File: src/rtl/uart_tx_peripheral_if.sv
// Bus bundle for the maxicore32 external bus as seen by one peripheral.
//   address       word address [31:2] from the core
//   data_out      write data from the core
//   data_strobes  byte lane enables; [0] covers data_out[7:0]
//   read / write  bus cycle qualifiers
//   selected      peripheral claims this address (combinational)
//   data_in       read data back to the core (combinational, zero when idle)
// The core drives through the master modport, the peripheral uses slave.
interface uart_tx_peripheral_if;
    logic [31:2] address;
    logic [31:0] data_out;
    logic [3:0]  data_strobes;
    logic        read;
    logic        write;
    logic        selected;
    logic [31:0] data_in;

    modport master (
        output address, data_out, data_strobes, read, write,
        input  selected, data_in
    );

    modport slave (
        input  address, data_out, data_strobes, read, write,
        output selected, data_in
    );
endinterface

File: src/rtl/uart_tx_peripheral.sv
// Memory-mapped 8N1 UART transmitter for the maxicore32 external bus.
// Word 0 (DATA) queues a byte into a FIFO; word 1 (STATUS) reports
// {overflow, count, busy, empty, full} and lets software clear overflow.
// Reads complete in the same cycle because the core has no wait states.
// Ports:
//   clock    system clock, all state changes on the rising edge
//   reset    synchronous active-high reset, abandons any frame in flight
//   bus      slave side of the core bus (address/data/strobes/read/write,
//            selected and data_in driven back combinationally)
//   tx       registered serial output, idles high
//   tx_idle  registered: FIFO empty and transmitter in IDLE
module uart_tx_peripheral #(
    parameter logic [29:0] BASE_ADDRESS    = 30'h0400_0000,
    parameter int          CLOCK_DIVISOR   = 434,
    parameter int          FIFO_DEPTH_LOG2 = 4
) (
    input  logic                 clock,
    input  logic                 reset,
    uart_tx_peripheral_if.slave  bus,
    output logic                 tx,
    output logic                 tx_idle
);

    localparam int DEPTH  = 1 << FIFO_DEPTH_LOG2;
    localparam int PTR_W  = FIFO_DEPTH_LOG2;
    localparam int CNT_W  = FIFO_DEPTH_LOG2 + 1;
    localparam int BAUD_W = $clog2(CLOCK_DIVISOR);
    localparam logic [BAUD_W-1:0] BAUD_RELOAD = BAUD_W'(CLOCK_DIVISOR - 1);

    typedef enum logic [1:0] {
        ST_IDLE  = 2'd0,
        ST_START = 2'd1,
        ST_DATA  = 2'd2,
        ST_STOP  = 2'd3
    } tx_state_t;

    // ------------------------------------------------------------------
    // Address decode and bus cycle qualification
    // ------------------------------------------------------------------
    logic selected_c;
    logic data_write;
    logic status_write;
    logic overflow_clear;

    assign selected_c     = (bus.address[31:3] == BASE_ADDRESS[29:1]);
    assign data_write     = selected_c & bus.write & ~bus.address[2] & bus.data_strobes[0];
    assign status_write   = selected_c & bus.write &  bus.address[2];
    assign overflow_clear = status_write & bus.data_strobes[1] & bus.data_out[8];

    // ------------------------------------------------------------------
    // Registers
    // ------------------------------------------------------------------
    tx_state_t          state_reg,   state_next;
    logic [BAUD_W-1:0]  baud_reg,    baud_next;
    logic [2:0]         bit_reg,     bit_next;
    logic [7:0]         shift_reg,   shift_next;
    logic               tx_reg,      tx_next;
    logic               tx_idle_reg, tx_idle_next;
    logic [PTR_W-1:0]   wr_ptr_reg,  wr_ptr_next;
    logic [PTR_W-1:0]   rd_ptr_reg,  rd_ptr_next;
    logic [CNT_W-1:0]   count_reg,   count_next;
    logic               overflow_reg, overflow_next;

    logic [7:0]         fifo_mem [DEPTH];
    logic [DEPTH-1:0]   entry_we;
    logic [7:0]         fifo_rd_data;

    logic fifo_full;
    logic fifo_empty;
    logic push;
    logic pop;

    assign fifo_full  = (count_reg == CNT_W'(DEPTH));
    assign fifo_empty = (count_reg == '0);

    // A full FIFO still accepts a byte when the transmitter pops in the
    // same cycle, since the slot frees up at the same edge.
    assign push = data_write & (~fifo_full | pop);

    // ------------------------------------------------------------------
    // FIFO storage. The transmitter must load its shift register in the
    // same cycle it decides to pop (to keep frames back-to-back with no
    // idle gap), so the head entry is read combinationally.
    // ------------------------------------------------------------------
    generate
        for (genvar gi = 0; gi < DEPTH; gi++) begin : g_entry_we
            assign entry_we[gi] = push && (wr_ptr_reg == PTR_W'(gi));
        end
    endgenerate

    always_ff @(posedge clock) begin
        for (int i = 0; i < DEPTH; i++) begin
            if (entry_we[i]) begin
                fifo_mem[i] <= bus.data_out[7:0];
            end
        end
    end

    assign fifo_rd_data = fifo_mem[rd_ptr_reg];

    // ------------------------------------------------------------------
    // Transmit FSM: next state, baud timing, shift register and pop
    // ------------------------------------------------------------------
    always_comb begin
        state_next = state_reg;
        baud_next  = baud_reg;
        bit_next   = bit_reg;
        shift_next = shift_reg;
        tx_next    = tx_reg;
        pop        = 1'b0;

        case (state_reg)
            ST_IDLE: begin
                tx_next = 1'b1;
                if (!fifo_empty) begin
                    pop        = 1'b1;
                    shift_next = fifo_rd_data;
                    state_next = ST_START;
                    tx_next    = 1'b0;
                    baud_next  = BAUD_RELOAD;
                end
            end
            ST_START: begin
                if (baud_reg == '0) begin
                    state_next = ST_DATA;
                    tx_next    = shift_reg[0];
                    bit_next   = 3'd0;
                    baud_next  = BAUD_RELOAD;
                end else begin
                    baud_next = baud_reg - BAUD_W'(1);
                end
            end
            ST_DATA: begin
                if (baud_reg == '0) begin
                    baud_next = BAUD_RELOAD;
                    if (bit_reg == 3'd7) begin
                        state_next = ST_STOP;
                        tx_next    = 1'b1;
                    end else begin
                        bit_next   = bit_reg + 3'd1;
                        shift_next = {1'b0, shift_reg[7:1]};
                        tx_next    = shift_reg[1];
                    end
                end else begin
                    baud_next = baud_reg - BAUD_W'(1);
                end
            end
            ST_STOP: begin
                if (baud_reg == '0) begin
                    if (!fifo_empty) begin
                        // Chain straight into the next start bit.
                        pop        = 1'b1;
                        shift_next = fifo_rd_data;
                        state_next = ST_START;
                        tx_next    = 1'b0;
                        baud_next  = BAUD_RELOAD;
                    end else begin
                        state_next = ST_IDLE;
                    end
                end else begin
                    baud_next = baud_reg - BAUD_W'(1);
                end
            end
            default: begin
                state_next = ST_IDLE;
                tx_next    = 1'b1;
            end
        endcase
    end

    // ------------------------------------------------------------------
    // FIFO pointers, occupancy and sticky overflow
    // ------------------------------------------------------------------
    always_comb begin
        wr_ptr_next   = wr_ptr_reg + PTR_W'(push);
        rd_ptr_next   = rd_ptr_reg + PTR_W'(pop);
        count_next    = count_reg + CNT_W'(push) - CNT_W'(pop);
        overflow_next = overflow_reg;
        if (overflow_clear) begin
            overflow_next = 1'b0;
        end
        if (data_write && fifo_full && !pop) begin
            overflow_next = 1'b1;
        end
    end

    assign tx_idle_next = (state_next == ST_IDLE) && (count_next == '0);

    always_ff @(posedge clock) begin
        if (reset) begin
            state_reg    <= ST_IDLE;
            baud_reg     <= '0;
            bit_reg      <= '0;
            shift_reg    <= '0;
            tx_reg       <= 1'b1;
            tx_idle_reg  <= 1'b1;
            wr_ptr_reg   <= '0;
            rd_ptr_reg   <= '0;
            count_reg    <= '0;
            overflow_reg <= 1'b0;
        end else begin
            state_reg    <= state_next;
            baud_reg     <= baud_next;
            bit_reg      <= bit_next;
            shift_reg    <= shift_next;
            tx_reg       <= tx_next;
            tx_idle_reg  <= tx_idle_next;
            wr_ptr_reg   <= wr_ptr_next;
            rd_ptr_reg   <= rd_ptr_next;
            count_reg    <= count_next;
            overflow_reg <= overflow_next;
        end
    end

    // ------------------------------------------------------------------
    // Read mux and outputs
    // ------------------------------------------------------------------
    logic        busy;
    logic [31:0] status_word;

    assign busy        = (state_reg != ST_IDLE);
    assign status_word = {23'b0, overflow_reg, 5'(count_reg), busy, fifo_empty, fifo_full};

    assign bus.selected = selected_c;
    assign bus.data_in  = (selected_c && bus.read && bus.address[2]) ? status_word : 32'h0;

    assign tx      = tx_reg;
    assign tx_idle = tx_idle_reg;

    // Upper data bits and lanes are not part of the register map.
    logic unused_bus_bits;
    assign unused_bus_bits = ^{bus.data_out[31:9], bus.data_strobes[3:2]};

endmodule
File: src/flat_wrapper.sv
// flat-port wrapper written by rule: the top's interface ports become plain ports
module uart_tx_peripheral_flat 
#(
    parameter logic [29:0] BASE_ADDRESS    = 30'h0400_0000,
    parameter int          CLOCK_DIVISOR   = 434,
    parameter int          FIFO_DEPTH_LOG2 = 4
)
  (clock, reset, tx, tx_idle, bus_address, bus_data_out, bus_data_strobes, bus_read, bus_write, bus_selected, bus_data_in);
  uart_tx_peripheral_if bus_i ();
  input  logic clock;
  input  logic reset;
  output logic tx;
  output logic tx_idle;
  input wire logic [$bits(bus_i.address)-1:0] bus_address;
  input wire logic [$bits(bus_i.data_out)-1:0] bus_data_out;
  input wire logic [$bits(bus_i.data_strobes)-1:0] bus_data_strobes;
  input wire logic [$bits(bus_i.read)-1:0] bus_read;
  input wire logic [$bits(bus_i.write)-1:0] bus_write;
  output wire logic [$bits(bus_i.selected)-1:0] bus_selected;
  output wire logic [$bits(bus_i.data_in)-1:0] bus_data_in;
  assign bus_i.address = bus_address;
  assign bus_i.data_out = bus_data_out;
  assign bus_i.data_strobes = bus_data_strobes;
  assign bus_i.read = bus_read;
  assign bus_i.write = bus_write;
  assign bus_selected = bus_i.selected;
  assign bus_data_in = bus_i.data_in;
  uart_tx_peripheral #(.BASE_ADDRESS(BASE_ADDRESS), .CLOCK_DIVISOR(CLOCK_DIVISOR), .FIFO_DEPTH_LOG2(FIFO_DEPTH_LOG2)) u_core (.clock(clock), .reset(reset), .bus(bus_i), .tx(tx), .tx_idle(tx_idle));
endmodule
File: config.mk
export PLATFORM = ihp-sg13g2
export DESIGN_NAME = uart_tx_peripheral_flat
export DESIGN_NICKNAME = d
export VERILOG_FILES = /design/src/rtl/uart_tx_peripheral_if.sv /design/src/rtl/uart_tx_peripheral.sv /design/src/flat_wrapper.sv
export SDC_FILE = /design/constraint.sdc
export NUM_CORES = 1
export LEC_CHECK = 0
export ABC_CLOCK_PERIOD_IN_PS = 1420
export BUFFER_PORTS_ARGS = -buffer_cell sg13g2_buf_4
export CORE_MARGIN = 20
export CORE_UTILIZATION = 45
export DETAILED_ROUTE_END_ITERATION = 10
export HOLD_SLACK_MARGIN = 0.02
export MAX_ROUTING_LAYER = Metal4
export PLACE_DENSITY_LB_ADDON = 0.05
export SLEW_MARGIN = 5
export SYNTH_ARGS = -nofsm -noshare
export SYNTH_HDL_FRONTEND = slang
export SYNTH_SLANG_ARGS = --single-unit
File: constraint.sdc
create_clock -name clock -period 1.42 [get_ports clock]
set_input_delay 0.213 -clock clock [delete_from_list [all_inputs] [get_ports clock]]
set_output_delay 0.213 -clock clock [all_outputs]
set_load 0.005 [all_outputs]
File: ihp-sg13g2_excerpts/config.mk
# Excerpt of ihp-sg13g2/config.mk
# A value set with ?= is a default, which the design's own settings replace.
export DONT_USE_CELLS += \
sg13g2_lgcp_1 \
sg13g2_sighold \
sg13g2_slgcp_1 \
sg13g2_dfrbp_2
export CORE_MARGIN ?= 17.5
export PLACE_DENSITY ?= 0.65
export MIN_ROUTING_LAYER    ?= Metal2
export MAX_ROUTING_LAYER    ?= Metal5
File: ihp-sg13g2_excerpts/tech.lef
# Excerpt of ihp-sg13g2/lef/sg13g2_tech.lef
LAYER Metal1
  TYPE ROUTING ;
  DIRECTION HORIZONTAL ;
  PITCH 0.42 ;
  WIDTH 0.16 ;
END Metal1
LAYER Metal2
  TYPE ROUTING ;
  DIRECTION VERTICAL ;
  PITCH 0.48 ;
  WIDTH 0.20 ;
END Metal2
LAYER Metal3
  TYPE ROUTING ;
  DIRECTION HORIZONTAL ;
  PITCH 0.42 ;
  WIDTH 0.20 ;
END Metal3
LAYER Metal4
  TYPE ROUTING ;
  DIRECTION VERTICAL ;
  PITCH 0.48 ;
  WIDTH 0.20 ;
END Metal4
LAYER Metal5
  TYPE ROUTING ;
  DIRECTION HORIZONTAL ;
  PITCH 0.42 ;
  WIDTH 0.20 ;
END Metal5
# Excerpt of ihp-sg13g2/lef/sg13g2_stdcell.lef
SITE CoreSite
  CLASS CORE ;
  SIZE 0.48 BY 3.78 ;
END CoreSite
File: ihp-sg13g2_excerpts/setRC.tcl
# Excerpt of ihp-sg13g2/setRC.tcl
# Resistance in kohm and capacitance in pF, per um of wire. Final timing uses extracted values instead.
set_layer_rc -layer Metal2 -resistance 2.53519E-03 -capacitance 1.69121E-04
set_layer_rc -layer Metal3 -resistance 1.54329E-03 -capacitance 1.82832E-04
set_layer_rc -layer Metal4 -resistance 6.31424E-04 -capacitance 1.66454E-04
set_layer_rc -layer Metal5 -resistance 6.84051E-04 -capacitance 8.57431E-05
set_wire_rc -signal -resistance 2.07259E-03 -capacitance 1.73072E-04
set_wire_rc -clock -resistance 2.48603E-03 -capacitance 1.44812E-04
File: ihp-sg13g2_excerpts/cells.lib
/* Parts of the Liberty data used for synthesis and timing (excerpt, values as in the source). It
   holds, for a selection of cell families, the type with the most total area after synthesis of the
   first run. Some cells of the worst setup path after layout of the first run are included. Some of
   that path's arcs have their delay table, in full. Other cells, attributes and tables are omitted.
   */
/* ihp-sg13g2/lib/sg13g2_stdcell_typ_1p20V_25C.lib */
library (sg13g2_stdcell_typ_1p20V_25C) {
  delay_model : table_lookup;
  capacitive_load_unit (1,pf);
  leakage_power_unit : "1pW";
  time_unit : "1ns";
  voltage_unit : "1V";
  nom_temperature : 25;
  nom_voltage : 1.2;
  operating_conditions (sg13g2_stdcell_typ_1p20V_25C) {
    process : 1;
    temperature : 25;
    voltage : 1.2;
  }
  lu_table_template (TIMING_DELAY_7x7ds1) {
    variable_1 : input_net_transition;
    variable_2 : total_output_net_capacitance;
  }
  cell (sg13g2_and2_1) {
    area : 9.072;
    pin (X) {
      direction : "output";
      function : "(A*B)";
      timing () {
        related_pin : "A";
        timing_sense : positive_unate;
        timing_type : combinational;
        cell_rise (TIMING_DELAY_7x7ds1) {
          index_1 ("0.0186, 0.0966, 0.174, 0.3294, 0.6408, 1.263, 2.5074");
          index_2 ("0.001, 0.0234, 0.039, 0.0648, 0.108, 0.18, 0.3");
          values ( \
            "0.0662975, 0.135082, 0.178785, 0.250414, 0.370133, 0.569514, 0.901405", \
            "0.0984872, 0.168245, 0.211872, 0.283658, 0.403311, 0.603293, 0.934841", \
            "0.119611, 0.190195, 0.234048, 0.305842, 0.425474, 0.624939, 0.957404", \
            "0.149466, 0.222967, 0.266575, 0.337999, 0.457728, 0.657588, 0.989787", \
            "0.189275, 0.270038, 0.31354, 0.384691, 0.503639, 0.703789, 1.03538", \
            "0.24278, 0.336912, 0.380839, 0.4522, 0.570777, 0.769751, 1.10164", \
            "0.314294, 0.430414, 0.478318, 0.550556, 0.670703, 0.870141, 1.2022" \
          );
        }
      }
    }
    pin (A) {
      direction : "input";
      capacitance : 0.00254256;
    }
    pin (B) {
      direction : "input";
      capacitance : 0.00253612;
    }
  }
  cell (sg13g2_buf_1) {
    area : 7.2576;
    cell_leakage_power : 110.317;
    pin (X) {
      direction : "output";
      function : "A";
    }
    pin (A) {
      direction : "input";
      capacitance : 0.00226339;
    }
  }
  cell (sg13g2_buf_8) {
    area : 23.5872;
    pin (X) {
      direction : "output";
      function : "A";
      timing () {
        related_pin : "A";
        timing_sense : positive_unate;
        timing_type : combinational;
        cell_rise (TIMING_DELAY_7x7ds1) {
          index_1 ("0.0186, 0.0966, 0.174, 0.3294, 0.6408, 1.263, 2.5074");
          index_2 ("0.001, 0.1872, 0.312, 0.5184, 0.864, 1.44, 2.4");
          values ( \
            "0.0558704, 0.128711, 0.172578, 0.244419, 0.365035, 0.565099, 0.898737", \
            "0.0936785, 0.167695, 0.211413, 0.283443, 0.403843, 0.604508, 0.938082", \
            "0.118276, 0.194256, 0.23788, 0.309986, 0.430223, 0.630608, 0.964049", \
            "0.153844, 0.234287, 0.277558, 0.348997, 0.468887, 0.668695, 1.00243", \
            "0.202884, 0.292883, 0.335451, 0.406911, 0.526009, 0.725633, 1.05896", \
            "0.269509, 0.377137, 0.419155, 0.489546, 0.608051, 0.806617, 1.13888", \
            "0.359444, 0.487487, 0.536873, 0.606497, 0.725066, 0.923544, 1.25452" \
          );
        }
      }
    }
    pin (A) {
      direction : "input";
      capacitance : 0.00856578;
    }
  }
  cell (sg13g2_dfrbpq_1) {
    area : 48.9888;
    cell_leakage_power : 510.516;
    pin (Q) {
      direction : "output";
      function : "IQ";
    }
    pin (CLK) {
      direction : "input";
      capacitance : 0.00276968;
    }
    pin (D) {
      direction : "input";
      capacitance : 0.00141962;
    }
    pin (RESET_B) {
      direction : "input";
      capacitance : 0.00508666;
    }
    ff (IQ,IQN) {
      clear : "RESET_B'";
      clocked_on : "CLK";
      next_state : "D";
    }
  }
  cell (sg13g2_mux2_1) {
    area : 18.144;
    cell_leakage_power : 246.339;
    pin (X) {
      direction : "output";
      function : "(!S*A0)+(S*A1)";
    }
    pin (A0) {
      direction : "input";
      capacitance : 0.00278055;
    }
    pin (A1) {
      direction : "input";
      capacitance : 0.00288461;
    }
    pin (S) {
      direction : "input";
      capacitance : 0.00505031;
    }
  }
  cell (sg13g2_nor4_2) {
    area : 21.7728;
    pin (Y) {
      direction : "output";
      function : "!(A+B+C+D)";
      timing () {
        related_pin : "D";
        timing_sense : negative_unate;
        timing_type : combinational;
        cell_rise (TIMING_DELAY_7x7ds1) {
          index_1 ("0.0186, 0.0966, 0.174, 0.3294, 0.6408, 1.263, 2.5074");
          index_2 ("0.001, 0.0468, 0.078, 0.1296, 0.216, 0.36, 0.6");
          values ( \
            "0.0622659, 0.339914, 0.524625, 0.829638, 1.33947, 2.18925, 3.60652", \
            "0.0865372, 0.365531, 0.550956, 0.856861, 1.36738, 2.21835, 3.6346", \
            "0.10441, 0.392836, 0.578081, 0.88404, 1.39485, 2.24543, 3.66182", \
            "0.129409, 0.45039, 0.636735, 0.941819, 1.453, 2.30386, 3.72115", \
            "0.166101, 0.55329, 0.753328, 1.06395, 1.57442, 2.42375, 3.84058", \
            "0.220015, 0.705173, 0.942359, 1.28658, 1.81679, 2.66525, 4.07752", \
            "0.301002, 0.919793, 1.21571, 1.63282, 2.23821, 3.14494, 4.57077" \
          );
        }
      }
    }
    pin (A) {
      direction : "input";
      capacitance : 0.00575888;
    }
    pin (B) {
      direction : "input";
      capacitance : 0.00571716;
    }
    pin (C) {
      direction : "input";
      capacitance : 0.00567206;
    }
    pin (D) {
      direction : "input";
      capacitance : 0.00553397;
    }
  }
}
Word-level counts from Yosys, hierarchy flattened. Memory sizes are Yosys's and may differ from the RTL's. A register that Yosys moved wholly into a read port is not among the register bits. Cells that the tools add are included.

Equal/unequal tests: 26. Add/subtract/negate cells: 6. Mux-type cells: 111. Reductions and logical operators: 51. Bitwise operators: 10.

Operators with widths (number): $mux 8 (19); $reduce_or 8->1 (15); $mux 4 (16); $mux 1 (58); $mux 9 (4); $eq 4x4->1 const B (8); $eq 29x26->1 const B (1); $pmux 9 s3 (1); $pmux 8 s3 (1); $logic_and 1x1->1 (21); $eq 4x3->1 const B (4); $reduce_and 4->1 (3); $logic_not 5->1 (2); $mux 2 (5); $logic_not 9->1 (1); $mux 3 (3); $sub 9x1->9 const B (1); $add 4x1->4 (2); $eq 4x2->1 const B (2); $pmux 2 s4 (1); $and 1x1->1 (7); $ne 2x1->1 const B (3); $pmux 3 s2 (1); $reduce_bool 2->1 (3); 18 further kinds (22).

Memory bits (writable): 128. Memories: 1. Input bits: 70. Bits in registers: 38. Output and inout bits: 35. Word-level logic and storage cells: 215.

Memories: u_core.fifo_mem (depth 16, width 8, read ports 1, clocked after Yosys merged registers in 1, write ports 1, RTL line uart_tx_peripheral.sv:64) `logic [7:0] fifo_mem [DEPTH];`.

Logic depth before layout (Yosys ltp). Gate-level depths: netlist of the first run.

Depth after elaboration: 25. Depth in mapped cells: 10. Gate-level depth less buffers: 5.

Least setup slack after synthesis of the first run. OpenSTA, ideal clock, no wires.

Path kind: input-to-reg. Start: input bus_address[17]. End: register u_core.count_reg[3]. Cell stages on the path: 7. Slack: -0.018 ns. Buffers on the path: 2. Required time: 1.302 ns. Arrival: 1.319 ns. Setup time: 0.118 ns. Cell sequence: or4_1 nor4_2 and4_1 buf_2 buf_1 mux2_1 mux2_1.

Longest elaborated chain between the ends: 7.

Ends and longest elaborated chain: start: declaration (RTL line flat_wrapper.sv:14) `input wire logic [$bits(bus_i.address)-1:0] bus_address;`; $eq 29x26->1 (RTL line uart_tx_peripheral.sv:45) `assign selected_c = (bus.address[31:3] == BASE_ADDRESS[29:1]);`; $and 1x1->1 (3 in series) (RTL line uart_tx_peripheral.sv:46) `assign data_write = selected_c & bus.write & ~bus.address[2] & bus.data_strobes[0];`; $and 1x1->1 (RTL line uart_tx_peripheral.sv:78) `assign push = data_write & (~fifo_full | pop);`; $add 5x1->5 (RTL line uart_tx_peripheral.sv:177) `count_next = count_reg + CNT_W'(push) - CNT_W'(pop);`; $sub 5x1->5 (RTL line uart_tx_peripheral.sv:177); end signal: assignment (RTL line uart_tx_peripheral.sv:210) `count_reg <= count_next;`; end: declaration (RTL line uart_tx_peripheral.sv:61) `logic [CNT_W-1:0] count_reg, count_next;`.

No other way between the ends. A chain may end at the register's enable or synchronous reset.

Final worst setup path of the first run.
Start: input bus_address[28]. End: output bus_data_in[0].

Longest elaborated chain between the ends: 4.

Ends and longest elaborated chain: $eq 29x26->1 (RTL line uart_tx_peripheral.sv:45); $logic_and 1x1->1 (2 in series) (RTL line uart_tx_peripheral.sv:225) `assign bus.data_in = (selected_c && bus.read && bus.address[2]) ? status_word : 32'h0;`; $mux 9 (RTL line uart_tx_peripheral.sv:225); end: declaration (RTL line flat_wrapper.sv:20) `output wire logic [$bits(bus_i.data_in)-1:0] bus_data_in;`.

No other way between the ends.

Use of the excerpt's cells after synthesis of the first run.
Cells by type: dfrbpq_1 (number 166, area 8132.1 µm²); mux2_1 (number 154, area 2794.2 µm²); buf_1 (number 69, area 500.8 µm²); nor4_2 (number 6, area 130.6 µm²); and2_1 (number 11, area 99.8 µm²); buf_8 (number 2, area 47.2 µm²); types not in the excerpt (28) (number 305, area 3882.4 µm²); all cells (number 713, area 15587.1 µm²).

Worst setup path after layout of the first run, arc by arc. Loads are pin plus wire capacitance. Wire resistance can move a delay away from a plain table lookup.

Path kind: input-to-output. Arrival at the input port: 0.2130 ns.

Arcs: buf_4 (pins A to X, edge in and out fall to fall, wire delay to the input 0.0002 ns, input slew 0.0003 ns, fanout 1, load capacitance 0.0038 pF, arc delay 0.0556 ns); or4_1 (pins A to X, edge in and out fall to fall, wire delay to the input 0.0000 ns, input slew 0.0177 ns, fanout 1, load capacitance 0.0090 pF, arc delay 0.2170 ns); nor4_2 (pins D to Y, edge in and out fall to rise, wire delay to the input 0.0001 ns, input slew 0.0593 ns, fanout 2, load capacitance 0.0080 pF, arc delay 0.1175 ns); buf_2 (pins A to X, edge in and out rise to rise, wire delay to the input 0.0001 ns, input slew 0.1286 ns, fanout 2, load capacitance 0.0069 pF, arc delay 0.1128 ns); nand4_1 (pins C to Y, edge in and out rise to fall, wire delay to the input 0.0001 ns, input slew 0.0306 ns, fanout 1, load capacitance 0.0066 pF, arc delay 0.1281 ns); buf_4 (pins A to X, edge in and out fall to fall, wire delay to the input 0.0001 ns, input slew 0.1075 ns, fanout 8, load capacitance 0.0478 pF, arc delay 0.1358 ns); nor2_2 (pins B to Y, edge in and out fall to rise, wire delay to the input 0.0009 ns, input slew 0.0520 ns, fanout 3, load capacitance 0.0127 pF, arc delay 0.0785 ns); and2_1 (pins A to X, edge in and out rise to rise, wire delay to the input 0.0001 ns, input slew 0.0789 ns, fanout 1, load capacitance 0.0115 pF, arc delay 0.1237 ns); buf_8 (pins A to X, edge in and out rise to rise, wire delay to the input 0.0002 ns, input slew 0.0589 ns, fanout 1, load capacitance 0.0089 pF, arc delay 0.0785 ns).

Arrival: 1.2623 ns. Required time: 1.2070 ns. Slack: -0.0553 ns.

==> flow_summary.json, run 1 <==
{
  "htreeDepth": 5,
  "routed_wl_um": 30300,
  "grt_pass1_vias": 6679,
  "setup_viol": 84,
  "syn_to_final_growth_pct": 27.9,
  "cts_tree": "done",
  "grt_max_degree": 17,
  "clk_path_buf_depth": 3,
  "place_hpwl_um": 22700,
  "cts_sinks": 166,
  "n_antenna_cell": 0,
  "multi_input_area_sq_um": 6520,
  "synth.avg_cell_area_sq_um": 21.9,
  "holdCritPathClass": "input pin to flop",
  "tightestPinTransition_ps": 273,
  "ys_seq_area_share_pct": 52.2,
  "root_buffer": "buf_8",
  "yosys.cell_types.count": 34,
  "status": "complete, but fails checks",
  "grt_first_pass_wirelength_um": 47000,
  "drt_iter0_markers": 287,
  "die_area_sq_um": 51100,
  "finalPower_mw": 14.1,
  "fin_crit_sh_pct": 104,
  "crit_arrival_ps": 1260,
  "drive_above_1_share_pct": 17.6,
  "drc": 0,
  "coreArea_sq_um": 33700,
  "synth_ff_type": "dfrbpq_1",
  "grt_overflow": 0,
  "ys_ff_latch": 166,
  "ios": 105,
  "hold_viol_final": 0,
  "drv_fanout": 1,
  "slew_headroom_pct": 89.1,
  "clock_latency_ps": 370,
  "yosysWarnings": 1,
  "clockPowerShare_pct": 34.7,
  "antenna_found_initial": 0,
  "gp_congestion": 0.666,
  "crit_required_ps": 1210,
  "cts.clk_slew.worst_paths_ps": 20,
  "n_tap_cell": 0,
  "rsz0062_at_grt": "yes",
  "critPathLaunchType": "input pin",
  "via_per_inst": 5.85,
  "p_switching_mw": 2.87,
  "fin_nets": 1105,
  "start_util_pct": 46.2,
  "post-place-ws_ps": -245,
  "period_needed_ps": 1480,
  "total_leakage_power_nw": 1010,
  "vias": 6083,
  "syn_inst": 713,
  "p_comb_share_pct": 17.1,
  "critPathKind": "input pin to output port",
  "p_sw_share_pct": 20.4,
  "path_max_fanout": 8,
  "worst_slack_ps": -55.3,
  "power.internal_mw": 11.2,
  "port_buffers": 56,
  "nFillCells": 1662,
  "largest_reg_flops": 128,
  "fin_skew_ps": 6.51,
  "powerDensity_nw_per_um2": 706,
  "yosys-top-cells-area": "dfrbpq_1 52%, mux2_1 18%, mux4_1 8.1%",
  "grtUsageTotal_pct": 11.1,
  "antenna_left": 0,
  "cp-end-kind": "output port",
  "fmax_mhz": 678,
  "die_w_um": 226,
  "max-cap-violations": 0,
  "cts_made_buffers": 49,
  "seq_area_sq_um": 8140,
  "die_h_um": 226,
  "drt_pass1_iterations": 6,
  "synth_top_cell_area_share_pct": 52.2,
  "ir_drop_v": 0.0115,
  "num_rows": 48,
  "violations": "fanout limit, setup timing",
  "netlist_area_sq_um": 15600,
  "p_seq_share_pct": 48.2,
  "maxSlewViolCount": 0,
  "yosysMostFrequentCell": "dfrbpq_1",
  "yosysTopAreaCell": "dfrbpq_1",
  "wl_per_cell_um": 29.2,
  "synth_common_cells": "166 x dfrbpq_1, 154 x mux2_1, 69 x buf_1, 38 x nor2_1, 33 x mux4_1"
}
## path summary, 6_finish.rpt
kind | startpoint | end | slack [ps] | cells past startpoint
setup / recovery | bus_address[28] | bus_data_in[0] | -60 | 9
setup reg to reg | u_core.baud_reg[3] | u_core.fifo_mem[6][5] | -50 | 7
hold / removal | bus_data_out[7] | u_core.fifo_mem[9][7] | 50 | 2
hold reg to reg | u_core.shift_reg[7] | u_core.shift_reg[7] | 310 | 2
## cells in the final DEF (no fill, tap or decap), drive strengths merged
cell type / Yosys / routed
or4: 2 / 2
and4: 2 / 2
nand2b: 3 / 3
nand3b: 3 / 3
or3: 2 / 2
nor3: 17 / 17
mux4: 33 / 33
dlygate4sd3: 0 / 1
mux2: 154 / 154
a22oi: 10 / 10
and3: 6 / 6
nor2: 38 / 38
and2: 11 / 11
a221oi: 11 / 11
buf: 100 / 232
nor2b: 10 / 10
xor2: 3 / 3
a21oi: 17 / 17
nand2: 20 / 20
inv: 19 / 25
tiehi: 1 / 166
nand3: 16 / 16
nand4: 27 / 27
or2: 2 / 2
dfrbpq: 166 / 166
xnor2: 2 / 2
tielo: 1 / 23
a21o: 5 / 5
o21ai: 21 / 21
nor4: 11 / 11
## area by class of cell
type / count / share of cell area (%)
sequential: 166 / 40.8
multi-input combinational: 426 / 32.7
timing repair buffer: 184 / 11.4
clock buffer: 49 / 7.54
tie: 189 / 6.88
inverter: 19 / 0.519
clock inverter: 6 / 0.164
## per-stage QoR
step           hold slack [ps]  setup TNS, ps  util [%]  instances  area, sq um
6_report                  48.8          -1900      59.2       1039        19900
5_1_grt                   20.7         -13970      59.2       1039        19900
4_1_cts                   25.7          -1740      58.6       1033        19700
3_5_place_dp               301         -24610      53.3        966        18000
3_3_place_gp               295         -25400      53.3        966        18000
2_1_floorplan              279              0         -        900        17000
## kinds of logic (layout without fill, tap and decap cells)
family,count (synthesis),in the layout,share of synthesized area [%]
multiplexers,187,187,26.0
AND/OR/NAND/NOR,170,170,10.5
flip-flops,166,166,52.2
buffers and inverters,119,258,6.46
AO/OA/AOI/OAI,64,64,4.34
XOR/XNOR,5,5,0.466
other,2,189,0.0931
## timing repair
item | in CTS | in global routing
hold endpoints to repair | 0 | 3
endpoints found under the setup margin | 107 | 150
hold buffers | 0 | 1
gates resized for setup | 22 | 26
pin swaps | 8 | 7
setup buffers | 13 | 8
gates cloned | 0 | 0
## per-layer routing
| metal | track usage [%] | share of wire [%] | up-vias | wire length (um) |
|---|---|---|---|---|
| Metal5 | - | 0 | - | 0 |
| Metal4 | 0.0429 | 0.73 | 0 | 220 |
| Metal3 | 12.6 | 44 | 62 | 13500 |
| Metal2 | 20.2 | 55 | 2831 | 16600 |
| Metal1 | - | - | 3190 | - |
## critical path, stage by stage
cell	delay (ps)
buf_4	60
or4_1	220
nor4_2	120
buf_2	110
nand4_1	130
buf_4	140
nor2_2	80
and2_1	120
buf_8	80
## power groups by stage
| stage | clock, mW | combinational (mW) | sequential [mW] |
|---|---|---|---|
| 5_1_grt | 5.17 | 2.62 | 6.80 |
| 6_report | 4.89 | 2.41 | 6.78 |
| 4_1_cts | 4.94 | 2.30 | 6.78 |
| 3_3_place_gp | 0 | 2.22 | 6.83 |
| 2_1_floorplan | 0 | 1.63 | 6.81 |
| 3_5_place_dp | 0 | 2.25 | 6.83 |
Note: power is estimated with default switching activity, not from simulation.
==> run 2, diff against run 1 <==
--- a/config.mk
+++ b/config.mk
@@ -5,7 +5,7 @@
 export SDC_FILE = /design/constraint.sdc
 export NUM_CORES = 1
 export LEC_CHECK = 0
-export ABC_CLOCK_PERIOD_IN_PS = 1420
+export ABC_CLOCK_PERIOD_IN_PS = 1500
 export BUFFER_PORTS_ARGS = -buffer_cell sg13g2_buf_4
 export CORE_MARGIN = 20
 export CORE_UTILIZATION = 45
==> constraint.sdc (replaced) <==
create_clock -name clock -period 1.5 [get_ports clock]
set_input_delay 0.225 -clock clock [delete_from_list [all_inputs] [get_ports clock]]
set_output_delay 0.225 -clock clock [all_outputs]
set_load 0.005 [all_outputs]
==> flow_summary.json, run 2 (synthesis gave the netlist of run 1 again) <==
{
  "fmax_mhz": 681,
  "post-place-ws_ps": -161,
  "grt_overflow": 0,
  "antenna_found_initial": 0,
  "critPathLaunchType": "input pin",
  "die_h_um": 226,
  "clock_latency_ps": 370,
  "htreeDepth": 5,
  "crit_slowest_cell": "or4_1",
  "num_rows": 48,
  "fin_skew_ps": 5.72,
  "gr-usage-metal3_pct": 12.6,
  "period_needed_ps": 1470,
  "use_metal4_pct": 0.249,
  "start_util_pct": 46.2,
  "finalPower_mw": 13.2,
  "grt_pass1_vias": 6454,
  "hold_buffers": 0,
  "status": "complete, but fails checks",
  "hold_path_startpoint": "bus_data_out[2]",
  "root_buffer": "buf_8",
  "fin_crit_sh_pct": 97.9,
  "worstReg2RegStart": "u_core.baud_reg[3]",
  "r2r_end": "u_core.fifo_mem[14][4]",
  "r2r_slack_ps": 40,
  "hold_viol_final": 0,
  "routed_wl_um": 30300,
  "antenna_left": 0,
  "powerDensity_nw_per_um2": 673,
  "grt_first_pass_wirelength_um": 46200,
  "largest_reg_flops": 128,
  "drv_fanout": 1,
  "cp-end-kind": "output port",
  "grt_max_degree": 17,
  "drive_above_1_share_pct": 16.3,
  "drt_pass1_iterations": 6,
  "violations": "fanout limit",
  "via_per_inst": 5.99,
  "drc": 0,
  "grtUsageTotal_pct": 11.0,
  "slew_headroom_pct": 87.6,
  "worst_slack_ps": 30.8,
  "gp_congestion": 0.651,
  "die_w_um": 226,
  "syn_to_final_growth_pct": 25.8,
  "hold_end": "u_core.fifo_mem[15][2]",
  "rsz0062_at_grt": "yes",
  "clk_path_buf_depth": 3,
  "reg2regPathDepth": 9,
  "setup_viol": 0,
  "final_cell_mix": "166 x tiehi, 165 x dfrbpq_1, 154 x mux2_1",
  "cts_tree": "done",
  "vias": 6115,
  "path_common_cell": "buf_4",
  "crit_start": "bus_address[28]",
  "coreArea_sq_um": 33700,
  "holdCritPathClass": "input pin to flop",
  "cts.clk_slew.worst_paths_ps": 20,
  "min_path_cells": 2,
  "ios": 105,
  "maxSlewViolCount": 0,
  "top_usage_layer": "Metal2",
  "cpPeakStageDelay_ps": 220,
  "path_max_fanout": 8,
  "critPathKind": "input pin to output port",
  "wl_per_cell_um": 29.6,
  "path_buf_inv": 4,
  "crit_arrival_ps": 1240,
  "fin_nets": 1087,
  "cts_made_buffers": 49,
  "path_delay_family": "simple AND/OR/NAND/NOR gates",
  "n_tap_cell": 0,
  "ir_drop_v": 0.00818,
  "n_antenna_cell": 0,
  "cts_sinks": 166,
  "final_common_cell": "tiehi",
  "drt_iter0_markers": 291,
  "port_buffers": 56,
  "total_leakage_power_nw": 1010,
  "place_hpwl_um": 22600,
  "die_area_sq_um": 51100,
  "grtUsagemetal2_pct": 19.6,
  "tightestPinTransition_ps": 310,
  "cp_cell_sequence": "buf_4 > or4_1 > nor4_2 > buf_2 > nand4_1 > buf_4 > nor2_2 > and2_1 > buf_4",
  "max-cap-violations": 0,
  "crit_required_ps": 1270
}
## run 2: area by class of cell
class	count	area, sq um
tie	189	1370
clock buffer	49	1500
fill	1717	14100
inverter	19	103
clock inverter	6	32.7
sequential	166	8130
multi-input combinational	426	6460
timing repair buffer	166	2000
## run 2: metal layers
layer	share of wire, %	vias up	wire length [um]
Metal4	2.7	0	803
Metal1	-	3153	-
Metal5	0	-	0
Metal2	52	2828	15800
Metal3	45	134	13600
## run 2: timing repair
action                                  CTS  global route
endpoints found under the hold margin     0             0
resized for setup                         7            19
pin swaps                                 3             8
endpoints found under the setup margin  106           136
setup buffers                             3             7
## run 2: power breakdown
group	total (mW)	switching, mW	internal (mW)
Clock	4.62	1.45	3.17
Sequential	6.44	0.115	6.32
Combinational	2.14	1.11	1.03
## run 2: worst register-to-register path: stages (launching register included)
cell      delay (ps)
dfrbpq_2         190
nor4_2           170
nand4_1          150
buf_2            120
nand3_1           60
buf_8            100
buf_8             70
nand4_1          170
buf_4            180
mux2_1           150
## run 2: worst max-delay path by stage
stage                     cells after the start  slack, ps                      to
after global placement                        8       -140  u_core.fifo_mem[15][1]
after detailed placement                      8       -160  u_core.fifo_mem[10][2]
after floorplan                               7         50     u_core.count_reg[3]
final                                         9         30          bus_data_in[4]
after global routing                          9        -70          bus_data_in[4]
after CTS                                     6          5          bus_data_in[2]
## run 2: metrics by stage
| stage | cells | area [sq um] | setup TNS [ps] | hold WS, ps | util [%] |
|---|---|---|---|---|---|
| after detailed placement | 957 | 17800 | -11910 | 301 | 52.9 |
| after global placement | 957 | 17800 | -9740 | 293 | 52.9 |
| final | 1021 | 19600 | 0 | 58.0 | 58.2 |
| after global routing | 1021 | 19600 | -885 | 26.8 | 58.2 |
| after floorplan | 900 | 16900 | 0 | 279 | - |
| after CTS | 1015 | 19400 | 0 | 34.3 | 57.7 |
